<file path="config.mk">
export PLATFORM = asap7
export DESIGN_NAME = idu_issue_ctrl
export DESIGN_NICKNAME = d
export VERILOG_FILES = /design/src/rtl/idu_issue_ctrl.sv
export SDC_FILE = /design/constraint.sdc
export NUM_CORES = 1
export LEC_CHECK = 0
export BUFFER_PORTS_ARGS = -buffer_cell BUFx2_ASAP7_75t_R
export CAP_MARGIN = 40
export CORE_UTILIZATION = 45
export CORNER = BC
export CTS_BUF_LIST = BUFx4_ASAP7_75t_R
export DETAILED_ROUTE_END_ITERATION = 10
export MAX_ROUTING_LAYER = M5
export REMOVE_ABC_BUFFERS = 1
export SYNTH_ARGS = -nofsm -noshare
export SYNTH_HDL_FRONTEND = slang
export SYNTH_SLANG_ARGS = --single-unit
</file>
<file path="constraint.sdc">
# times in ps, capacitances in fF
create_clock -name soc_clk -period 614 [get_ports soc_clk]
set_input_delay 122.8 -clock soc_clk [delete_from_list [all_inputs] [get_ports soc_clk]]
set_output_delay 122.8 -clock soc_clk [all_outputs]
set_load 0.5 [all_outputs]
</file>
<file path="src/rtl/idu_issue_ctrl.sv">
// Issue scheduler between instruction fetch and the decode/CU path.
// Fetched words wait in a small FIFO; a register scoreboard holds back
// instructions whose operands or destination are still being written.
// Control-flow, fence/ecall and halting opcodes are serialised by an FSM.
//
//   state      | meaning
//   -----------+---------------------------------------------------------
//   ST_RUN     | normal issue, at most one instruction per cycle
//   ST_BR_WAIT | branch/jump issued, waiting for the CU to resolve it
//   ST_HALT    | ebreak or invalid opcode at head; left only by IDU_reset
module idu_issue_ctrl #(
    parameter int DEPTH = 4,
    parameter int CNT_W = 16
) (
    input  logic             soc_clk,
    input  logic             IDU_reset,
    input  logic             fetch_valid,
    input  logic [31:0]      fetch_instr,
    input  logic [31:0]      fetch_pc,
    output logic             fetch_ready,
    input  logic             idu_stall,
    output logic             issue_valid,
    input  logic             issue_ready,
    output logic [31:0]      issue_instr,
    output logic [31:0]      issue_pc,
    output logic [1:0]       issue_bypass,
    input  logic             wb_valid,
    input  logic [4:0]       wb_rd,
    input  logic             redirect_done,
    input  logic             flush,
    output logic             halted,
    output logic [CNT_W-1:0] stall_count
);

    localparam int AW = $clog2(DEPTH);
    localparam int PW = AW + 1;
    localparam logic [PW-1:0]    PTR_ONE = PW'(1);
    localparam logic [CNT_W-1:0] CNT_ONE = CNT_W'(1);

    localparam logic [6:0] OPC_LUI    = 7'b0110111;
    localparam logic [6:0] OPC_AUIPC  = 7'b0010111;
    localparam logic [6:0] OPC_JAL    = 7'b1101111;
    localparam logic [6:0] OPC_JALR   = 7'b1100111;
    localparam logic [6:0] OPC_BRANCH = 7'b1100011;
    localparam logic [6:0] OPC_LOAD   = 7'b0000011;
    localparam logic [6:0] OPC_STORE  = 7'b0100011;
    localparam logic [6:0] OPC_OP_IMM = 7'b0010011;
    localparam logic [6:0] OPC_OP     = 7'b0110011;
    localparam logic [6:0] OPC_FENCE  = 7'b0001111;
    localparam logic [6:0] OPC_SYSTEM = 7'b1110011;

    typedef enum logic [1:0] {
        ST_RUN     = 2'd0,
        ST_BR_WAIT = 2'd1,
        ST_HALT    = 2'd2
    } state_t;

    state_t r_state;
    state_t w_state_nxt;

    logic [31:0]      r_mem_instr [DEPTH];
    logic [31:0]      r_mem_pc    [DEPTH];
    logic [PW-1:0]    r_wptr;
    logic [PW-1:0]    r_rptr;
    logic [31:0]      r_busy;
    logic [CNT_W-1:0] r_stall_cnt;

    logic        w_empty;
    logic        w_full;
    logic        w_push;
    logic        w_pop;
    logic [31:0] w_head_instr;
    logic [31:0] w_head_pc;
    logic [6:0]  w_opc;
    logic [4:0]  w_rd;
    logic [4:0]  w_rs1;
    logic [4:0]  w_rs2;
    logic        w_rd_used;
    logic        w_rs1_used;
    logic        w_rs2_used;
    logic        w_ctrl;
    logic        w_drain;
    logic        w_ebreak;
    logic        w_invalid;
    logic        w_rs1_busy;
    logic        w_rs2_busy;
    logic        w_rs1_wb;
    logic        w_rs2_wb;
    logic        w_haz_raw;
    logic        w_haz_waw;
    logic        w_drain_block;
    logic        w_can_issue;
    logic        w_stall_evt;
    logic [31:0] w_busy_set;
    logic [31:0] w_busy_clr;

    assign w_empty = (r_wptr == r_rptr);
    assign w_full  = (r_wptr[AW-1:0] == r_rptr[AW-1:0]) && (r_wptr[AW] != r_rptr[AW]);

    assign w_head_instr = r_mem_instr[r_rptr[AW-1:0]];
    assign w_head_pc    = r_mem_pc[r_rptr[AW-1:0]];
    assign w_opc        = w_head_instr[6:0];
    assign w_rd         = w_head_instr[11:7];
    assign w_rs1        = w_head_instr[19:15];
    assign w_rs2        = w_head_instr[24:20];

    // Field usage and instruction class of the FIFO head
    always_comb begin
        w_rd_used  = 1'b0;
        w_rs1_used = 1'b0;
        w_rs2_used = 1'b0;
        w_ctrl     = 1'b0;
        w_drain    = 1'b0;
        w_ebreak   = 1'b0;
        w_invalid  = 1'b0;
        case (w_opc)
            OPC_LUI, OPC_AUIPC: w_rd_used = 1'b1;
            OPC_JAL: begin
                w_rd_used = 1'b1;
                w_ctrl    = 1'b1;
            end
            OPC_JALR: begin
                w_rd_used  = 1'b1;
                w_rs1_used = 1'b1;
                w_ctrl     = 1'b1;
            end
            OPC_BRANCH: begin
                w_rs1_used = 1'b1;
                w_rs2_used = 1'b1;
                w_ctrl     = 1'b1;
            end
            OPC_STORE: begin
                w_rs1_used = 1'b1;
                w_rs2_used = 1'b1;
            end
            OPC_LOAD, OPC_OP_IMM: begin
                w_rd_used  = 1'b1;
                w_rs1_used = 1'b1;
            end
            OPC_OP: begin
                w_rd_used  = 1'b1;
                w_rs1_used = 1'b1;
                w_rs2_used = 1'b1;
            end
            OPC_FENCE: w_drain = 1'b1;
            OPC_SYSTEM: begin
                w_ebreak = w_head_instr[20];
                w_drain  = ~w_head_instr[20];
            end
            default: w_invalid = 1'b1;
        endcase
    end

    // A busy source whose write retires this cycle is forwarded, not stalled
    assign w_rs1_busy = w_rs1_used && (w_rs1 != 5'd0) && r_busy[w_rs1];
    assign w_rs2_busy = w_rs2_used && (w_rs2 != 5'd0) && r_busy[w_rs2];
    assign w_rs1_wb   = wb_valid && (wb_rd == w_rs1);
    assign w_rs2_wb   = wb_valid && (wb_rd == w_rs2);
    assign w_haz_raw  = (w_rs1_busy && !w_rs1_wb) || (w_rs2_busy && !w_rs2_wb);
    assign w_haz_waw  = w_rd_used && (w_rd != 5'd0) && r_busy[w_rd]
                        && !(wb_valid && (wb_rd == w_rd));
    assign w_drain_block = w_drain && (r_busy != 32'd0);

    // Nothing issues during flush: the head is being discarded that cycle
    assign w_can_issue = !w_empty && (r_state == ST_RUN) && !idu_stall && !flush
                         && !w_haz_raw && !w_haz_waw && !w_drain_block
                         && !w_invalid && !w_ebreak;

    assign w_push = fetch_valid && !w_full && !flush;
    assign w_pop  = w_can_issue && issue_ready;

    assign fetch_ready  = !w_full;
    assign issue_valid  = w_can_issue;
    assign issue_instr  = w_empty ? 32'd0 : w_head_instr;
    assign issue_pc     = w_empty ? 32'd0 : w_head_pc;
    assign issue_bypass = w_can_issue ? {w_rs2_busy && w_rs2_wb, w_rs1_busy && w_rs1_wb} : 2'b00;
    assign halted       = (r_state == ST_HALT);
    assign stall_count  = r_stall_cnt;

    assign w_busy_set  = (w_pop && w_rd_used && (w_rd != 5'd0)) ? (32'd1 << w_rd) : 32'd0;
    assign w_busy_clr  = wb_valid ? (32'd1 << wb_rd) : 32'd0;
    assign w_stall_evt = !w_empty && !w_can_issue && (r_state != ST_HALT);

    // FIFO storage; contents are only visible through valid pointers
    always_ff @(posedge soc_clk) begin
        if (w_push) begin
            r_mem_instr[r_wptr[AW-1:0]] <= fetch_instr;
            r_mem_pc[r_wptr[AW-1:0]]    <= fetch_pc;
        end
    end

    // FIFO pointers; flush empties the queue and drops a same-cycle push
    always_ff @(posedge soc_clk or posedge IDU_reset) begin
        if (IDU_reset) begin
            r_wptr <= '0;
            r_rptr <= '0;
        end else if (flush) begin
            r_wptr <= '0;
            r_rptr <= '0;
        end else begin
            if (w_push) r_wptr <= r_wptr + PTR_ONE;
            if (w_pop)  r_rptr <= r_rptr + PTR_ONE;
        end
    end

    // Scoreboard: retirement clears, issue sets (set wins), x0 never busy
    always_ff @(posedge soc_clk or posedge IDU_reset) begin
        if (IDU_reset) begin
            r_busy <= 32'd0;
        end else begin
            r_busy <= ((r_busy & ~w_busy_clr) | w_busy_set) & 32'hFFFF_FFFE;
        end
    end

    // Saturating count of cycles with work queued but nothing issued
    always_ff @(posedge soc_clk or posedge IDU_reset) begin
        if (IDU_reset) begin
            r_stall_cnt <= '0;
        end else if (w_stall_evt && (r_stall_cnt != '1)) begin
            r_stall_cnt <= r_stall_cnt + CNT_ONE;
        end
    end

    // FSM state register
    always_ff @(posedge soc_clk or posedge IDU_reset) begin
        if (IDU_reset) begin
            r_state <= ST_RUN;
        end else begin
            r_state <= w_state_nxt;
        end
    end

    // FSM next-state; flush releases a branch wait but never leaves HALT
    always_comb begin
        w_state_nxt = r_state;
        case (r_state)
            ST_RUN: begin
                if (!flush) begin
                    if (!w_empty && (w_invalid || w_ebreak)) begin
                        w_state_nxt = ST_HALT;
                    end else if (w_pop && w_ctrl) begin
                        w_state_nxt = ST_BR_WAIT;
                    end
                end
            end
            ST_BR_WAIT: begin
                if (flush || redirect_done) w_state_nxt = ST_RUN;
            end
            ST_HALT: w_state_nxt = ST_HALT;
            default: w_state_nxt = ST_RUN;
        endcase
    end

endmodule
</file>
==> results of run 1 <==
## synth_stat cells, drive strengths merged (30+ instances only)
cell type,instances,area [um2]
BUF,136,11.7
NOR2,276,24.1
DFFASRHQN,55,20.8
OA21,87,8.88
AOI21,30,3.50
NAND2,132,11.7
DFFHQN,256,74.6
XNOR2,30,4.90
AND3,51,4.55
AO21,316,27.6
AND4,50,5.10
AND2,61,5.34
INV,166,7.32
OA211,132,15.4
## sequential cells by signal, summed over array words and instances (netlist names)
signal       cells
r_mem_pc       128
stall_count     16
r_busy          31
r_wptr           3
r_mem_instr    128
r_rptr           3
r_state          2
## path summary, 6_finish.rpt
check	end	slack, ps
min in group asynchronous	r_busy[19]$_DFF_PP0_	79
max in group asynchronous	stall_count[14]$_DFFE_PP0P_	501
worst max register to register	stall_count[1]$_DFFE_PP0P_	172
worst min-delay path	r_state[1]$_DFFE_PP0P_	38
worst min register to register	r_state[1]$_DFFE_PP0P_	38
worst max-delay path	issue_valid	15
## logic make-up after synthesis
| kind of cell | count (synthesis) |
|---|---|
| AO/OA/AOI/OAI | 653 |
| XOR/XNOR | 30 |
| AND/OR/NAND/NOR | 637 |
| other | 1 |
| buffers and inverters | 302 |
| flip-flops | 311 |
## placed cells by master (no fill, tap or decap), types with 12 or more instances in the layout
master	instances
NOR2x1	274
AND2x2	56
AO21x1	316
OA21x2	87
AO211x2	28
TIEHIx1	55
AND3x1	41
NAND2x1	128
XNOR2x2	24
AOI21x1	30
OR2x2	20
BUFx2	161
AOI211x1	16
BUFx4	79
DFFASRHQNx1	55
OA211x2	132
AND4x1	50
OR4x1	15
INVx1	167
OAI21x1	15
OR3x1	19
AO221x1	12
DFFHQNx1	256
## per-stage QoR
step	util, %	hold slack (ps)
2_1_floorplan	-	36.9
3_5_place_dp	47.5	38.0
5_1_grt	49.4	39.5
3_3_place_gp	47.5	37.7
4_1_cts	49.1	38.2
6_report	49.4	38.0
## layer usage
| metal | share of wire, % | up-vias | track usage, % |
|---|---|---|---|
| M5 | 4.0 | 0 | 2.86 |
| M2 | 40 | 9531 | 24.1 |
| M6 | 0 | 0 | - |
| M3 | 47 | 961 | 20.1 |
| M1 | - | 6893 | - |
| M4 | 9.4 | 211 | 3.13 |
| M7 | 0 | - | - |
## power breakdown
group	leakage [nW]	internal, mW	switching, mW
registers	44.8	1.12	0.207
logic	107	0.522	0.390
clock network	6.39	0.309	0.283
## repair_timing
action / 4_1_cts / 5_1_grt
setup buffers: 0 / 3
pin swaps: 0 / 3
gates resized for setup: 2 / 12
endpoints found under the setup margin: 1 / 3
gates cloned: 0 / 1
## layout make-up
class	count	area, um2
Tap cell	172	5.02
Inverter	166	7.32
Timing Repair Buffer	186	15.0
Multi-Input combinational cell	1320	135
Clock inverter	9	0.816
Clock buffer	79	8.06
Fill cell	2882	275
Sequential cell	311	95.5
Tie cell	55	2.41
## worst register-to-register path: stages, from the launching register on
cell         delay (ps)
DFFASRHQNx1          46
BUFx10               24
BUFx16f              42
AND2x2               49
AOI211x1             46
OAI21x1              14
OA211x2              30
OR3x1                21
AO32x1               30
AO22x1               24
OR4x2                50
AND3x1               28
XNOR2x2              22
==> run metrics, run 1 <==
status complete, no violations; core area between 500 and 600 um2; Syn Std Cell Area roughly 250 um2; main combinational cell family by area after synthesis compound AO/OA/AOI/OAI gates; Worst-Skew Late Latency approximately 79 ps; Final min period roughly 600 ps; first-pass GRT wire length approximately 8600 um; Hold Path Depth 1; HP Start r_state[1]$_DFFE_PP0P_; R2R Path Start r_rptr[1]$_DFFE_PP0P_; simple-gate share of the synthesized area between 20% and 30%; WL M3 roughly 2600 um; critical-path cell list BUFx10 > BUFx16f > AND2x4 > AO211x2 > AO221x1 > OA211x2 > AO221x1 > NAND3x1 > OA211x2 > NOR2x1 > OA211x2 > BUFx6f > BUFx2; worst reg-to-reg path cell count 12; DR DRC count 0; Worst Setup Start Kind flip-flop; M4 Wirelength roughly 530 um; relative slew slack a little over two fifths; Clk pin slew, worst setup/hold paths ~14 ps; pin count of the biggest net entering global routing between 90 and 100; Worst Tran Pin Value roughly 180 ps; Buffers & Inverters on Critical Path 4; Iteration-0 DRC Markers 349; crit path max fanout 38; GRT Residual Overflow 0; Final nets 2,171; sequential area share after synthesis between 30% and 40%; # diodes 0; die width between 20 and 30 um; CP Depth 13; Worst setup EP type primary output; gpl congestion around 0.7; DP Cell Count ~2,200; drt first pass iters 4; Worst path max stage delay approximately 46 ps; Vias/cell approximately 7.7; most used cell, CP OA211x2; M2 WL 2240 um; adder-cell share of the synthesized area 0%; WL final around 5600 um; Lkg Pwr between 150 and 200 nW; initial core utilization a little under half; Power, Total 2.83 mW; final std cells w/o fill between 2,000 and 2,500; critical path required time between 400 and 500 ps; DP Area around 260 um2; CP max-delay cell DFFASRHQNx1; Top delay family on crit path compound AO/OA/AOI/OAI gates; Post-CTS Hold Buffers 0; H-tree depth 2; post-layout instance area around 270 um2; PwrDens 10,500 nW/um2; CTS root buffer BUFx4; row count 86; CP arrival 476 ps; Mean Syn Cell Area between 0.1 and 0.15 um2; worst hold path type reg -> reg; DIE HEIGHT roughly 25 um; via count between 15,000 and 20,000; Compound-Gate Fraction of Synth Area between 20% and 30%; Synth Instances 1,934; XOR/XNOR Fraction of Synth Area about 2.0%; IO Port Bufs about 160; ys async rst share approximately 18%; Crit Path Category reg -> out; number of CTS-inserted buffers 54; wire per inst approximately 2.4 um; Layout area overhead 8.27%; GRT Util Overall between 10% and 20%; final setup fails 0; Synth cell types 46; RSZ-0062 raised after global routing no; synth warn 1; Peak VDD IR between 2 and 2.5 mV; setup TNS 0 ps; vias in the first global route ~16,000; Clock Tree Buf Depth 3; PnR worst setup slack 14.9 ps; clock skew ~5.3 ps; full die area between 600 and 700 um2; layout cell share with drive strength beyond 1 a little under a third; max-cap violation count 0; Main synth FF type DFFHQNx1; Hold Fails Final Rpt 0; Clock Sinks 311; Post-DP HPWL around 3800 um; fin. max-slew vios 0; fmax 1670 MHz; Setup crit start r_rptr[1]$_DFFE_PP0P_; ANT nets after route 0; Yosys reg bits roughly 310; Final Cycle Share a little over nine tenths; Ports between 150 and 200; pre-CTS setup slack between 70 and 80 ps; CTS tree built
Power figures use the tool's default switching activity.
==> run 2, diff against run 1 <==
- CORE_ASPECT_RATIO: not set -> 1.5
==> run 2 against run 1 <==
Net effect:
- sequential power hardly changed
- sequential share of layout area up 0.079 points
- design area down 0.22%
- largest cell class unchanged
- highest routed layer unchanged
- clock power decreased by 8.6%
- flip-flop and latch count stayed put
- critical path depth is 1 lower
- register-to-register slack better by 5 ps
- count of clock-buffer cells in the layout is 9 lower
- critical path type unchanged
- maximum frequency shrank 0.82%
==> run metrics, run 2 (synthesized netlist as in run 1, its figures left out) <==
initial core utilization 45.4% (was 45.6%); Final min period 604 ps (was 599 ps); Power, Total 2.78 mW (was 2.83 mW); PwrDens 10,300 nW/um2 (was 10,500 nW/um2); Worst path max stage delay 46 ps (about the same); full die area 652 um2 (was 650 um2); Worst Setup Start Kind flip-flop (unchanged); first-pass GRT wire length 8620 um (was 8550 um); number of CTS-inserted buffers 52 (was 54); Layout area overhead 8.03% (was 8.27%); gpl congestion 0.668 (was 0.694); critical path required time 491 ps (about the same); drt first pass iters 5 (was 4); Vias/cell 7.53 (was 7.66); CP max-delay cell DFFASRHQNx1 (unchanged); GRT Residual Overflow 0 (unchanged); Iteration-0 DRC Markers 380 (was 349); wire per inst 2.46 um (was 2.45 um); DR DRC count 0 (unchanged); max-cap violation count 0 (unchanged); crit path max fanout 75 (was 38); layout cell share with drive strength beyond 1 30.4% (was 30.9%); clock skew 6.12 ps (was 5.31 ps); final setup fails 0 (unchanged); worst hold path type reg -> reg (unchanged); Clock Tree Buf Depth 3 (unchanged); most common cell after layout, fill and taps aside AO21x1 (unchanged); via count 17,533 (was 17,596); relative slew slack 21.3% (was 42.6%); status complete, no violations (unchanged); CTS root buffer BUFx4 (unchanged); Clock Sinks 311 (unchanged); critical-path cell list BUFx8 > AND2x2 > AOI211x1 > OR4x1 > OA222x2 > AO221x1 > NAND3x1 > OA211x2 > NOR2x1 > OA211x2 > BUFx5 > BUFx2 (was BUFx10 > BUFx16f > AND2x4 > AO211x2 > AO221x1 > OA211x2 > AO221x1 > NAND3x1 > OA211x2 > NOR2x1 > OA211x2 > BUFx6f > BUFx2); Buffers & Inverters on Critical Path 3 (was 4); IO Port Bufs 161 (unchanged); H-tree depth 2 (unchanged); # diodes 0 (unchanged); RSZ-0062 raised after global routing no (unchanged); commonest cells after routing, fill and taps aside 316 x AO21x1, 274 x NOR2x1, 256 x DFFHQNx1 (unchanged); Final Cycle Share 98.4% (was 97.6%); pin count of the biggest net entering global routing 95 (was 99); row count 106 (was 86); ANT nets after route 0 (unchanged); Worst Tran Pin Value 252 ps (was 184 ps); core area 547 um2 (was 544 um2); GRT Util Overall 13.5% (was 13.4%); Post-DP HPWL 3930 um (was 3780 um); Ports 162 (unchanged); Final nets 2,170 (was 2,171); fin. max-slew vios 0 (unchanged); vias in the first global route 15,996 (was 16,100); Worst setup EP type primary output (unchanged); CTS tree built (unchanged); Lkg Pwr 157 nW (was 158 nW); WHS 39.4 ps (was 38.0 ps); die width 21.2 um (was 25.5 um); Hold Fails Final Rpt 0 (unchanged); Top delay family on crit path compound AO/OA/AOI/OAI gates (unchanged); most used cell, CP OA211x2 (unchanged); CP arrival 481 ps (was 476 ps); Crit Path Category reg -> out (unchanged); Clk pin slew, worst setup/hold paths 14 ps (about the same); Worst-Skew Late Latency 77 ps (was 79 ps); Peak VDD IR 2.05 mV (was 2.22 mV); DIE HEIGHT 30.8 um (was 25.5 um); WL final 5730 um (was 5620 um); fmax 1660 MHz (was 1670 MHz)
## run 2: cell count changes in the layout (fill, tap and decap cells not counted), sizes merged
| cell | change |
|---|---|
| BUF | -8 |
| INV | -2 |
| CKINVDC | -1 |
## run 2: worst paths after layout
check | from | to | slack, ps | depth (start not counted)
worst max register to register | r_rptr[0]$_DFFE_PP0P_ | stall_count[1]$_DFFE_PP0P_ | 177 | 12
worst min-delay path | r_state[1]$_DFFE_PP0P_ | r_state[1]$_DFFE_PP0P_ | 39 | 1
worst min register to register | r_state[1]$_DFFE_PP0P_ | r_state[1]$_DFFE_PP0P_ | 39 | 1
max in group asynchronous | IDU_reset | r_busy[12]$_DFF_PP0_ | 463 | 4
worst max-delay path | r_rptr[1]$_DFFE_PP0P_ | issue_valid | 10 | 12
min in group asynchronous | IDU_reset | stall_count[14]$_DFFE_PP0P_ | 63 | 2
## run 2: layout make-up
type / instances / area [um2]
Fill cell: 2929 / 279
Multi-Input combinational cell: 1320 / 134
Clock buffer: 70 / 7.14
Tie cell: 55 / 2.41
Inverter: 166 / 7.32
Clock inverter: 6 / 0.365
Tap cell: 212 / 6.18
Timing Repair Buffer: 187 / 15.0
Sequential cell: 311 / 95.5
## run 2: through the flow
step | cell area (um2) | worst slack, ps | setup TNS (ps) | util (%) | std cells
after floorplan | 239 | -593 | -176800 | - | 1852
after global placement | 259 | 90.9 | 0 | 47.4 | 2242
after detailed placement | 260 | 89.0 | 0 | 47.5 | 2244
after CTS | 267 | 6.20 | 0 | 48.9 | 2320
after global routing | 268 | 1.65 | 0 | 49.0 | 2327
final | 268 | 9.97 | 0 | 49.0 | 2327
## run 2: power by group
part	internal (mW)	switching [mW]	total, mW	leakage [nW]
registers	1.12	0.206	1.32	44.8
logic	0.520	0.391	0.911	106
clock network	0.272	0.269	0.541	5.54
## run 2: metal layers
metal  global-route usage (%)  routed length [um]
M3                       21.8                2840
M7                          -                   0
M4                       3.61                 521
M6                          -                   0
M5                       2.72                 216
M2                       22.1                2160
## run 2: what timing repair did
item / 4_1_cts / 5_1_grt
setup buffers: 0 / 6
hold buffers: 0 / 0
endpoints found under the setup margin: 0 / 3
gates resized for setup: 0 / 9
==> run 3, diff against run 2 <==
- ABC_AREA: not set -> 1
==> run 3 against run 2 <==
Net effect:
- sequential share of layout area down 2.1 points
- area after synthesis up 6.0%
- clock power grew 11%
- critical path type unchanged
- critical endpoint unchanged
- highest routed layer unchanged
==> run metrics, run 3 <==
ANT nets after route 0 (unchanged); Post-DP HPWL 4310 um (was 3930 um); max-cap violation count 0 (unchanged); worst hold path type reg -> reg (unchanged); row count 109 (was 106); IO Port Bufs 161 (unchanged); core area 580 um2 (was 547 um2); # diodes 0 (unchanged); CTS root buffer BUFx4 (unchanged); Peak VDD IR 2.17 mV (was 2.05 mV); Post-synth top cells 303 x NOR2x1, 256 x DFFHQNx1, 254 x INVx1 (was 316 x AO21x1, 276 x NOR2x1, 256 x DFFHQNx1); WL final 6170 um (was 5730 um); WHS 37.9 ps (was 39.4 ps); Yosys reg bits 311 (unchanged); Clock Sinks 311 (unchanged); full die area 688 um2 (was 652 um2); relative slew slack 37.1% (was 21.3%); Setup crit start r_rptr[1]$_DFFE_PP0P_ (unchanged); GRT Residual Overflow 0 (unchanged); Mean Syn Cell Area 0.123 um2 (was 0.128 um2); DR DRC count 0 (unchanged); Synth Instances 2,141 (was 1,934); Ports 162 (unchanged); sequential area share after synthesis 36.3% (was 38.5%); clock skew 6.25 ps (was 6.12 ps); drt first pass iters 4 (was 5); wire per inst 2.41 um (was 2.46 um); commonest cells after routing, fill and taps aside 301 x NOR2x1, 257 x INVx1, 256 x DFFHQNx1 (was 316 x AO21x1, 274 x NOR2x1, 256 x DFFHQNx1); Final min period 595 ps (was 604 ps); fmax 1680 MHz (was 1660 MHz); most common cell after layout, fill and taps aside NOR2x1 (was AO21x1); Clock Power Share 20.4% (was 19.5%); Lkg Pwr 166 nW (was 157 nW); # resized after CTS 0 (unchanged); Synth area leaders DFFHQNx1 28%, NOR2x1 10%, OA21x2 8.7% (was DFFHQNx1 30%, AO21x1 11%, NOR2x1 9.7%); R2R Path Start r_rptr[1]$_DFFE_PP0P_ (was r_rptr[0]$_DFFE_PP0P_); via count 18,610 (was 17,533); Psw 1.03 mW (was 867 uW); CTS tree built (unchanged); critical path required time 491 ps (about the same); Layout area overhead 8.38% (was 8.03%); fin. max-slew vios 0 (unchanged); Final nets 2,380 (was 2,170); first-pass GRT wire length 9420 um (was 8620 um); area leader, netlist DFFHQNx1 (unchanged); area occupied by multi-input gates 145 um2 (was 134 um2); HP Start stall_count[14]$_DFFE_PP0P_ (was r_state[1]$_DFFE_PP0P_); ys async rst share 17.7% (unchanged); Synth cell types 36 (was 46); synth warn 1 (unchanged); initial core utilization 45.4% (about the same); Reg area 95.5 um2 (unchanged); GRT Util Overall 13.9% (was 13.5%); H-tree depth 2 (unchanged); pin count of the biggest net entering global routing 88 (was 95); Post-CTS Hold Buffers 0 (unchanged); Crit Path Category reg -> out (unchanged); die width 21.8 um (was 21.2 um); Sw Share 35.0% (was 31.2%); PwrDens 10,300 nW/um2 (about the same); vias in the first global route 17,250 (was 15,996); Main synth FF type DFFHQNx1 (unchanged); Iteration-0 DRC Markers 254 (was 380); postcts setup bufs 0 (unchanged); Worst Tran Pin Value 201 ps (was 252 ps); Flop pwr share 44.4% (was 47.7%); Clk pin slew, worst setup/hold paths 13 ps (was 14 ps); CP arrival 472 ps (was 481 ps); Final Cycle Share 96.8% (was 98.4%); gpl congestion 0.663 (was 0.668); Yosys top cell area share 28.3% (was 30.1%); Vias/cell 7.26 (was 7.53); Clock Tree Buf Depth 3 (unchanged); Power, Total 2.94 mW (was 2.78 mW); number of CTS-inserted buffers 52 (unchanged); M2 WL 2300 um (was 2160 um); Worst Setup Start Kind flip-flop (unchanged); WL M3 3140 um (was 2840 um); RSZ-0062 raised after global routing no (unchanged); layout cell share with drive strength beyond 1 26.0% (was 30.4%); final setup fails 0 (unchanged); leading cell type by number of instances after synthesis NOR2x1 (was AO21x1); Layout fillers 3,170 (was 2,929); M4 Wirelength 484 um (was 521 um); Worst setup EP type primary output (unchanged); Worst-Skew Late Latency 76 ps (was 77 ps); Syn Std Cell Area 263 um2 (was 248 um2); status complete, no violations (unchanged); DIE HEIGHT 31.6 um (was 30.8 um); Power Internal 1.91 mW (about the same); combinational share of power 35.2% (was 32.8%); crit path max fanout 22 (was 75); Hold Fails Final Rpt 0 (unchanged)
[run 3: cell types whose count changed in the layout (fill, tap and decap cells not counted), moves of 22 or more]
| cell | delta |
|---|---|
| OA21x2 | +137 |
| OA211x2 | -132 |
| OAI21x1 | +120 |
| AO21x1 | -106 |
| NAND2x1 | +96 |
| INVx1 | +91 |
| OAI22x1 | +49 |
| AOI21x1 | +40 |
| AND2x2 | -32 |
| XOR2x2 | +30 |
| AO211x2 | -28 |
| NOR2x1 | +27 |
| AND4x1 | -26 |
| XNOR2x2 | -22 |
[run 3: worst paths after layout]
path | end | slack [ps] | depth (start not counted)
min reg2reg | stall_count[14]$_DFFE_PP0P_ | 38 | 1
max | issue_valid | 19 | 13
min in group asynchronous | stall_count[8]$_DFFE_PP0P_ | 59 | 2
max in group asynchronous | r_busy[29]$_DFF_PP0_ | 459 | 4
max reg2reg | r_busy[22]$_DFF_PP0_ | 119 | 14
min | stall_count[14]$_DFFE_PP0P_ | 38 | 1
[run 3: routing by layer]
| metal | part of all wire [%] | GRT usage [%] |
|---|---|---|
| M2 | 37 | 23.0 |
| M3 | 51 | 23.1 |
| M4 | 7.8 | 2.70 |
| M5 | 4.0 | 2.97 |
| M6 | 0 | - |
| M7 | 0 | - |
[run 3: logic make-up (layout without fill, tap and decap cells)]
logic type / after synthesis / count (layout) / share of synthesized area (%)
AO/OA/AOI/OAI: 699 / 699 / 28.1
buffers and inverters: 401 / 551 / 8.89
AND/OR/NAND/NOR: 697 / 697 / 24.8
other: 1 / 55 / 0.0166
flip-flops: 311 / 311 / 36.3
XOR/XNOR: 32 / 32 / 1.95
[run 3: worst max-delay path, cell delays in order, from the launching register on]
cell and delay (ps):
DFFASRHQNx1 79, INVx4 46, OAI21x1 28, NAND2x1 54
NAND2x1 41, OAI22x1 23, NOR2x1 14, NAND2x1 10
AOI21x1 9, NAND2x1 13, AOI21x1 20, NAND3x1 26
INVx1 9, BUFx2 14
[run 3: final cells by class]
cell class	instances	share of cell area (%)
repair buffers	193	5.45
well taps	218	2.23
multi-input cells	1428	50.8
clock inverters	18	0.378
tie cells	55	0.843
inverters	262	4.08
flip-flops and latches	311	33.5
clock buffers	78	2.79
[run 3: power groups by stage]
stage | Clock, mW | Combinational (mW) | Sequential [mW]
floorplan | 0 | 0.903 | 1.30
global route | 0.637 | 1.08 | 1.32
global placement | 0 | 1.02 | 1.33
detailed placement | 0 | 1.03 | 1.33
finish | 0.601 | 1.03 | 1.30
CTS | 0.609 | 1.03 | 1.31
[run 3: per-stage QoR]
stage               setup slack, ps  setup TNS (ps)  cells  instance area (um2)  utilization (%)
detailed placement             87.7               0   2467                  276             47.6
global placement               93.3               0   2465                  276             47.5
global route                  0.645               0   2563                  285             49.2
floorplan                      -290          -60965   2056                  254                -
finish                         19.5               0   2563                  285             49.2
CTS                            5.55               0   2563                  285             49.2
